File: src/rtl/adc_multi_capture_pkg.sv
// Shared types and helpers for the multi-channel ADC capture stage.
package adc_cap_pkg;

    typedef enum logic {
        IDLE = 1'b0,
        SEND = 1'b1
    } state_t;

    localparam int OVF_W = 16;

    // Requested decimation exponents above the supported maximum saturate.
    function automatic int unsigned clamp_shift(input int unsigned req,
                                                input int unsigned max_shift);
        return (req > max_shift) ? max_shift : req;
    endfunction

endpackage

File: src/rtl/adc_multi_capture_if.sv
// Output beat stream of the capture stage.
// Handshake: a beat transfers on a clock edge where m_valid && m_ready; while
// m_valid is high and m_ready low every beat field holds its value; m_ready
// with m_valid low has no effect.
interface adc_cap_stream_if #(
    parameter int DATA_W = 16,
    parameter int CH_W   = 4
);
    logic              m_valid;
    logic              m_ready;
    logic [DATA_W-1:0] m_data;
    logic [CH_W-1:0]   m_chan;
    logic              m_sof;
    logic              m_eof;

    modport master (
        output m_valid, m_data, m_chan, m_sof, m_eof,
        input  m_ready
    );

    modport slave (
        input  m_valid, m_data, m_chan, m_sof, m_eof,
        output m_ready
    );
endinterface

File: src/rtl/adc_boxcar_acc.sv
// One channel's boxcar accumulator; the result is the window sum including
// the current sample, arithmetically shifted down to DATA_W.
module adc_boxcar_acc
    import adc_cap_pkg::*;
#(
    parameter int DATA_W    = 16,
    parameter int MAX_SHIFT = 7,
    parameter int SH_W      = $clog2(MAX_SHIFT + 1)
) (
    input  logic              clk_i,
    input  logic              rst_ni,
    input  logic              clear_i,
    input  logic              accept_i,
    input  logic              dump_i,
    input  logic [SH_W-1:0]   shift_i,
    input  logic [DATA_W-1:0] sample_i,
    output logic [DATA_W-1:0] result_o
);
    localparam int ACC_W = DATA_W + MAX_SHIFT;

    logic signed [ACC_W-1:0] acc_q;
    logic signed [ACC_W-1:0] acc_d;
    logic signed [ACC_W-1:0] sum;
    logic signed [ACC_W-1:0] shifted;

    // ACC_W is sized so 2^MAX_SHIFT full-scale samples cannot wrap.
    assign sum      = acc_q + $signed({{MAX_SHIFT{sample_i[DATA_W-1]}}, sample_i});
    assign shifted  = sum >>> shift_i;
    assign result_o = shifted[DATA_W-1:0];

    always_comb begin
        acc_d = acc_q;
        if (clear_i) begin
            acc_d = '0;
        end else if (accept_i) begin
            acc_d = dump_i ? '0 : sum;
        end
    end

    always_ff @(posedge clk_i or negedge rst_ni) begin
        if (!rst_ni) begin
            acc_q <= '0;
        end else begin
            acc_q <= acc_d;
        end
    end

endmodule

File: src/rtl/adc_multi_capture.sv
// Multi-channel ADC capture: per-channel boxcar decimation by 2^dec_shift and
// frame serialisation onto a valid/ready stream. Optional test pattern source
// is compiled in with `define CAP_TESTPAT_EN.
module adc_multi_capture
    import adc_cap_pkg::*;
#(
    parameter int NUM_CH    = 16,
    parameter int DATA_W    = 16,
    parameter int MAX_SHIFT = 7,
    parameter int CH_W      = $clog2(NUM_CH),
    parameter int SH_W      = $clog2(MAX_SHIFT + 1)
) (
    input  logic                     CLK,
    input  logic                     RESET_n,
    input  logic                     enable,
    input  logic [SH_W-1:0]          dec_shift,
    input  logic                     test_mode,
    input  logic                     sample_valid,
    input  logic [NUM_CH*DATA_W-1:0] sample_data,
    adc_cap_stream_if.master         m,
    output logic [OVF_W-1:0]         ovf_count,
    output logic                     busy
);
    logic                     accept;
    logic                     dump;
    logic [SH_W-1:0]          shift_req;
    logic [SH_W-1:0]          eff_shift;
    logic [SH_W-1:0]          shift_q;
    logic [MAX_SHIFT-1:0]     cnt_q;
    logic [MAX_SHIFT:0]       win_last;
    logic [NUM_CH*DATA_W-1:0] sample_in;
    logic [NUM_CH*DATA_W-1:0] result;

    state_t                   state_q, state_d;
    logic [CH_W-1:0]          ch_idx_q, ch_idx_d;
    logic [OVF_W-1:0]         ovf_q, ovf_d;
    logic [DATA_W-1:0]        shadow_q [NUM_CH];
    logic                     load;
    logic                     drop;
    logic                     hs;
    logic                     last_beat;

    assign accept    = sample_valid && enable;
    assign shift_req = SH_W'(clamp_shift(32'(dec_shift), MAX_SHIFT));
    // The window length is fixed by the exponent seen on its first sample.
    assign eff_shift = (cnt_q == '0) ? shift_req : shift_q;
    assign win_last  = ((MAX_SHIFT+1)'(1) << eff_shift) - (MAX_SHIFT+1)'(1);
    assign dump      = accept && ({1'b0, cnt_q} == win_last);

`ifdef CAP_TESTPAT_EN
    logic [DATA_W-1:0] tp_cnt_q;

    always_ff @(posedge CLK or negedge RESET_n) begin
        if (!RESET_n) begin
            tp_cnt_q <= '0;
        end else if (accept) begin
            tp_cnt_q <= tp_cnt_q + DATA_W'(1);
        end
    end

    always_comb begin
        sample_in = sample_data;
        if (test_mode) begin
            for (int c = 0; c < NUM_CH; c++) begin
                sample_in[c*DATA_W +: DATA_W] = tp_cnt_q + DATA_W'(c);
            end
        end
    end
`else
    assign sample_in = sample_data;
`endif

    always_ff @(posedge CLK or negedge RESET_n) begin
        if (!RESET_n) begin
            cnt_q   <= '0;
            shift_q <= '0;
        end else begin
            if (!enable) begin
                cnt_q <= '0;
            end else if (accept) begin
                cnt_q <= dump ? '0 : cnt_q + MAX_SHIFT'(1);
            end
            if (accept && cnt_q == '0) begin
                shift_q <= shift_req;
            end
        end
    end

    for (genvar c = 0; c < NUM_CH; c++) begin : g_ch
        adc_boxcar_acc #(
            .DATA_W    (DATA_W),
            .MAX_SHIFT (MAX_SHIFT),
            .SH_W      (SH_W)
        ) u_acc (
            .clk_i    (CLK),
            .rst_ni   (RESET_n),
            .clear_i  (!enable),
            .accept_i (accept),
            .dump_i   (dump),
            .shift_i  (eff_shift),
            .sample_i (sample_in[c*DATA_W +: DATA_W]),
            .result_o (result[c*DATA_W +: DATA_W])
        );
    end

    assign hs        = (state_q == SEND) && m.m_ready;
    assign last_beat = (ch_idx_q == CH_W'(NUM_CH - 1));

    always_comb begin
        state_d  = state_q;
        ch_idx_d = ch_idx_q;
        load     = 1'b0;
        drop     = 1'b0;
        case (state_q)
            IDLE: begin
                if (dump) begin
                    load     = 1'b1;
                    ch_idx_d = '0;
                    state_d  = SEND;
                end
            end
            SEND: begin
                // A frame landing on the final handshake chains on with no gap.
                if (hs && last_beat) begin
                    ch_idx_d = '0;
                    if (dump) begin
                        load = 1'b1;
                    end else begin
                        state_d = IDLE;
                    end
                end else begin
                    if (hs) begin
                        ch_idx_d = ch_idx_q + CH_W'(1);
                    end
                    drop = dump;
                end
            end
            default: begin
                state_d  = IDLE;
                ch_idx_d = '0;
            end
        endcase
    end

    always_comb begin
        ovf_d = ovf_q;
        if (drop && ovf_q != '1) begin
            ovf_d = ovf_q + OVF_W'(1);
        end
    end

    always_ff @(posedge CLK or negedge RESET_n) begin
        if (!RESET_n) begin
            state_q  <= IDLE;
            ch_idx_q <= '0;
            ovf_q    <= '0;
            for (int c = 0; c < NUM_CH; c++) begin
                shadow_q[c] <= '0;
            end
        end else begin
            state_q  <= state_d;
            ch_idx_q <= ch_idx_d;
            ovf_q    <= ovf_d;
            if (load) begin
                for (int c = 0; c < NUM_CH; c++) begin
                    shadow_q[c] <= result[c*DATA_W +: DATA_W];
                end
            end
        end
    end

    assign m.m_valid = (state_q == SEND);
    assign m.m_data  = (state_q == SEND) ? shadow_q[ch_idx_q] : '0;
    assign m.m_chan  = ch_idx_q;
    assign m.m_sof   = (state_q == SEND) && (ch_idx_q == '0);
    assign m.m_eof   = (state_q == SEND) && last_beat;
    assign ovf_count = ovf_q;
    assign busy      = (state_q == SEND);

endmodule

File: src/flat_wrapper.sv
// flat-port wrapper written by rule: the top's interface ports become plain ports
module adc_multi_capture_flat import adc_cap_pkg::*;
#(
    parameter int NUM_CH    = 16,
    parameter int DATA_W    = 16,
    parameter int MAX_SHIFT = 7,
    parameter int CH_W      = $clog2(NUM_CH),
    parameter int SH_W      = $clog2(MAX_SHIFT + 1)
)
  (CLK, RESET_n, enable, dec_shift, test_mode, sample_valid, sample_data, ovf_count, busy, m_m_valid, m_m_data, m_m_chan, m_m_sof, m_m_eof, m_m_ready);
  adc_cap_stream_if #(.DATA_W(DATA_W), .CH_W(CH_W)) m_i ();
  input  logic CLK;
  input  logic RESET_n;
  input  logic enable;
  input  logic [SH_W-1:0] dec_shift;
  input  logic test_mode;
  input  logic sample_valid;
  input  logic [NUM_CH*DATA_W-1:0] sample_data;
  output logic [OVF_W-1:0] ovf_count;
  output logic busy;
  output wire logic [$bits(m_i.m_valid)-1:0] m_m_valid;
  output wire logic [$bits(m_i.m_data)-1:0] m_m_data;
  output wire logic [$bits(m_i.m_chan)-1:0] m_m_chan;
  output wire logic [$bits(m_i.m_sof)-1:0] m_m_sof;
  output wire logic [$bits(m_i.m_eof)-1:0] m_m_eof;
  input wire logic [$bits(m_i.m_ready)-1:0] m_m_ready;
  assign m_m_valid = m_i.m_valid;
  assign m_m_data = m_i.m_data;
  assign m_m_chan = m_i.m_chan;
  assign m_m_sof = m_i.m_sof;
  assign m_m_eof = m_i.m_eof;
  assign m_i.m_ready = m_m_ready;
  adc_multi_capture #(.NUM_CH(NUM_CH), .DATA_W(DATA_W), .MAX_SHIFT(MAX_SHIFT), .CH_W(CH_W), .SH_W(SH_W)) u_core (.CLK(CLK), .RESET_n(RESET_n), .enable(enable), .dec_shift(dec_shift), .test_mode(test_mode), .sample_valid(sample_valid), .sample_data(sample_data), .m(m_i), .ovf_count(ovf_count), .busy(busy));
endmodule
File: config.mk
export PLATFORM = asap7
export DESIGN_NAME = adc_multi_capture_flat
export DESIGN_NICKNAME = d
export VERILOG_FILES = /design/src/rtl/adc_multi_capture_pkg.sv /design/src/rtl/adc_multi_capture_if.sv /design/src/rtl/adc_boxcar_acc.sv /design/src/rtl/adc_multi_capture.sv /design/src/flat_wrapper.sv
export SDC_FILE = /design/constraint.sdc
export NUM_CORES = 2
export LEC_CHECK = 0
export ABC_AREA = 1
export BUFFER_PORTS_ARGS = -buffer_cell BUFx2_ASAP7_75t_R
export CAP_MARGIN = 20
export CORE_MARGIN = 1
export CORE_UTILIZATION = 60
export CORNER = TC
export DETAILED_ROUTE_END_ITERATION = 10
export MAX_ROUTING_LAYER = M5
export PLACE_DENSITY = 0.8
export SLEW_MARGIN = 20
export SYNTH_ARGS = -nofsm -noshare
export SYNTH_HDL_FRONTEND = slang
export SYNTH_SLANG_ARGS = --single-unit
File: constraint.sdc
# times in ps, capacitances in fF
create_clock -name CLK -period 510 [get_ports CLK]
set_input_delay 51 -clock CLK [delete_from_list [all_inputs] [get_ports CLK]]
set_output_delay 51 -clock CLK [all_outputs]
set_load 1 [all_outputs]
==> impl.org <==
** GRT
- Vias in the first global route :: 82169
- For this run the aggregate overflow at the end of global routing stands at 0.
- Wire length of the first global-routing pass :: 45500 um
- Entering global routing, the biggest net connects 192 pins.
- Overall track demand over capacity in global routing :: between 20 and 25%

** Layout
- Once layout is complete, the cells apart from fillers number about 11000.
- Most common cell after layout, fill and taps aside :: NAND2x1_ASAP7_75t_R
- Fraction of layout cells with a size suffix above 1 :: between 10% and 20%
- The repair_antennas step left the layout with diodes totalling 0.
- The finished cells cover 1250 sq um.
- Commonest cells after routing, fill and taps aside :: NAND2x1_ASAP7_75t_R (1304), AOI21x1_ASAP7_75t_R (1296), NOR2x1_ASAP7_75t_R (1276)
- Area growth from synthesis to layout :: 7.03%
- At the end of the flow, the number of nets in the layout was about 11000.

** Timing
- Share of the clock period used by the worst path after layout :: 103%
- Based on the critical path, the design can be clocked at up to 1910 MHz.
- Headroom to the max-slew limit :: -0.230%
- Worst Slack Setup Final :: -14.2 ps
- The number of hold violations in the final report is 0.
- The final number of max-transition violations is 4.
- After layout, the minimum clock period comes to 524 ps.
- On the final layout, the worst hold slack is 17.4 ps.
- Least-Margin Pin Slew :: around 320 ps
- Between clock sinks in the finished design, the worst skew comes to 9.66 ps.
- Final setup vio count :: 7

** Placed design
- Placed Cells :: 11105
- Port-buffer cells :: about 300
- The congestion estimate from routability-driven global placement came to slightly above 0.7.
- DP Wirelength :: approximately 24000 um
- After detailed placement, the total cell area comes to 1220 sq um.
- Worst slack at placement :: -40.8 ps

** CTS
- Clock tree from TritonCTS :: built
- The tree built by TritonCTS fans out to 655 sinks.
- Reg clk slew, reported paths :: ~16 ps
- No sink is reached through more buffers than the 3 on the longest clock path.
- Clock root buffer :: BUFx16f_ASAP7_75t_R
- Cts bufs inserted :: 43
- In this run the number of H-tree levels came out at 2.
- Clock latency of the later-clocked register in the worst-skew pair :: 93 ps

** Setup path
- Critical path class :: flip-flop to flip-flop
- STA puts the critical path data arrival time at about 590 ps.
- STA classifies the critical path endpoint as a flip-flop.
- Required @ worst endpoint :: just under 600 ps
- The worst setup path is launched from a flip-flop.
- Along the worst path, the maximum fanout reaches 111.

** Floorplan
- The floorplan has 163 rows.
- Core area :: 1940 sq um
- Overall die height :: around 46 um
- The initial utilization of the core area, before any placement, comes to roughly 60%.
- The die covers about 2100 sq um.
- I/O pin cnt :: 305
- Chip Width :: 46.2 um

** Outcome
- The final reports fail on max-slew violations, negative setup slack.
- Status :: finished with violations

** Route
- Average vias per placed instance :: roughly 8.2
- Routed length on M4 :: 4460 um
- The detailed router put a total of about 9700 um of wire on M2.
- Routed wire length per instance :: 2.69 um
- Summed over all nets, wire length on M3 after detailed routing comes to about 15000 um.
- After the first detailed-routing iteration, the DRC count stood at 1751.
- Total wire length :: approximately 30000 um
- DRC errors left :: 0
- Total via count after detailed routing :: between 90000 and 100k
- The count of nets left with antenna violations once routing finished came out at 0.
- Before antenna repair, the detailed router went through 4 iterations.

** Power
- Total leakage power :: 915 nW
- Total power for the finished layout comes to around 14 mW.
- IR analysis of the VDD net gives a maximum drop of 8980 uV.
- Cell Pwr Density :: 11100 nW/um^2

** Synth
- The mapped netlist covers between 1000 and 1500 sq um.
- Average footprint of a synthesized cell :: 0.117 sq um
- Of the synthesized area, sequential elements account for 21.2%.
- Asr flop ratio synth :: 100%
- Syn Inst Count :: 10043
- After synthesis the netlist holds a flip-flop and latch count of roughly 660.
- Leading register cell type out of synthesis :: DFFASRHQNx1_ASAP7_75t_R
- The netlist uses 38 different library cells.
- Number of warnings printed during yosys synthesis :: 1

** Hold path
- Worst hold path type :: primary input to flip-flop

** Run
- MaxCap Viol Count :: 0
## power breakdown
group | switching (mW) | total, mW | internal, mW
sequential | 0.359 | 2.14 | 1.78
clock | 0.627 | 1.60 | 0.969
combinational | 6.51 | 10.1 | 3.64
total | 7.49 | 13.9 | 6.39
## worst paths after layout
| path | slack [ps] | endpoint | from | cells after the start |
|---|---|---|---|---|
| setup / recovery | -14 | u_core.shadow_q[203] | u_core.cnt_q[6] | 9 |
| hold / removal | 17 | u_core.g_ch[13].u_acc.acc_q[0] | sample_data[208] | 4 |
| setup reg to reg | -14 | u_core.shadow_q[203] | u_core.cnt_q[6] | 9 |
| hold reg to reg | 58 | u_core.shadow_q[208] | u_core.shadow_q[208] | 1 |
| max in group asynchronous | 354 | u_core.g_ch[5].u_acc.acc_q[11] | RESET_n | 5 |
| min in group asynchronous | 20 | u_core.ovf_count[0] | RESET_n | 4 |
## through the flow
stage,setup TNS (ps),utilization [%]
floorplan,0,-
global placement,-163,62.7
detailed placement,-771,62.8
CTS,-0.601,64.0
global route,-199,64.5
finish,-40.7,64.5
## final cells by class
type	instances	area, sq um
Tie cell	655	28.6
Clock inverter	17	1.71
Clock buffer	61	21.8
Fill cell	9956	689
Sequential cell	655	248
Multi-Input combinational cell	7690	836
Timing Repair Buffer	508	51.5
Tap cell	408	11.9
Inverter	1248	54.7
## Yosys cell counts, types with 17 or more instances
cell type | n | area (sq um)
AND2x2_ASAP7_75t_R | 326 | 28.5
AND3x1_ASAP7_75t_R | 117 | 10.2
AO21x1_ASAP7_75t_R | 677 | 59.2
AO32x1_ASAP7_75t_R | 191 | 22.3
AOI21x1_ASAP7_75t_R | 1296 | 151
AOI22x1_ASAP7_75t_R | 54 | 7.87
BUFx2_ASAP7_75t_R | 400 | 29.2
BUFx3_ASAP7_75t_R | 26 | 2.27
BUFx4_ASAP7_75t_R | 17 | 1.74
DFFASRHQNx1_ASAP7_75t_R | 655 | 248
INVx1_ASAP7_75t_R | 1246 | 54.5
NAND2x1_ASAP7_75t_R | 1309 | 115
NAND3x1_ASAP7_75t_R | 55 | 8.82
NOR2x1_ASAP7_75t_R | 1279 | 112
NOR3x1_ASAP7_75t_R | 159 | 25.5
OA21x2_ASAP7_75t_R | 65 | 6.63
OAI21x1_ASAP7_75t_R | 1067 | 124
OAI22x1_ASAP7_75t_R | 227 | 33.1
OR2x2_ASAP7_75t_R | 29 | 2.54
OR3x1_ASAP7_75t_R | 85 | 7.44
XNOR2x2_ASAP7_75t_R | 230 | 36.9
XOR2x2_ASAP7_75t_R | 456 | 73.1
## flip-flops by register name (all words and copies together), names as in the netlist
name,flops
u_core.g_ch.u_acc.acc_q,368
u_core.m.m_chan,4
u_core.ovf_count,16
u_core.shift_q,3
u_core.busy,1
u_core.cnt_q,7
u_core.shadow_q,256
## per-layer routing
| metal | up-vias | part of all wire (%) | track usage [%] |
|---|---|---|---|
| M1 | 34041 | - | - |
| M2 | 50879 | 32 | 38.5 |
| M3 | 7128 | 50 | 34.2 |
| M4 | 503 | 15 | 4.18 |
| M5 | 0 | 3.0 | 3.21 |
| M6 | 0 | 0 | - |
| M7 | - | 0 | - |
## cells by family (layout without fill, tap and decap cells)
| kind of cell | after synthesis | count (layout) | share of synthesized area, % |
|---|---|---|---|
| adders and majority gates | 17 | 17 | 0.290 |
| xor gates and xnor gates | 686 | 686 | 9.38 |
| and+or+nand+nor | 3371 | 3371 | 26.5 |
| buffers and inverters | 1697 | 1834 | 7.55 |
| other | 1 | 655 | 0.00373 |
| AOI/OAI and AO/OA | 3616 | 3616 | 35.0 |
| DFF | 655 | 655 | 21.2 |
## worst max-delay path, cell delays in order, from the launching register on
cell and delay, ps:
DFFASRHQNx1_ASAP7_75t_R 66, NAND2x1_ASAP7_75t_R 27, NOR2x2_ASAP7_75t_R 28, NAND2x2_ASAP7_75t_R 25, NAND2x1_ASAP7_75t_R 17, NAND2x2_ASAP7_75t_R 29
BUFx6f_ASAP7_75t_R 48, BUFx10_ASAP7_75t_R 59, NOR3x1_ASAP7_75t_R 76, OAI21x1_ASAP7_75t_R 22
## repair_timing
item / 4_1_cts / 5_1_grt
gates resized for setup: 7 / 33
setup buffers: 0 / 25
setup endpoints to repair: 79 / 382
pin swaps: 1 / 13
hold buffers: 17 / 1
hold endpoints to repair: 39 / 2
gates cloned: 0 / 6
Note: power is estimated with default switching activity, not from simulation.
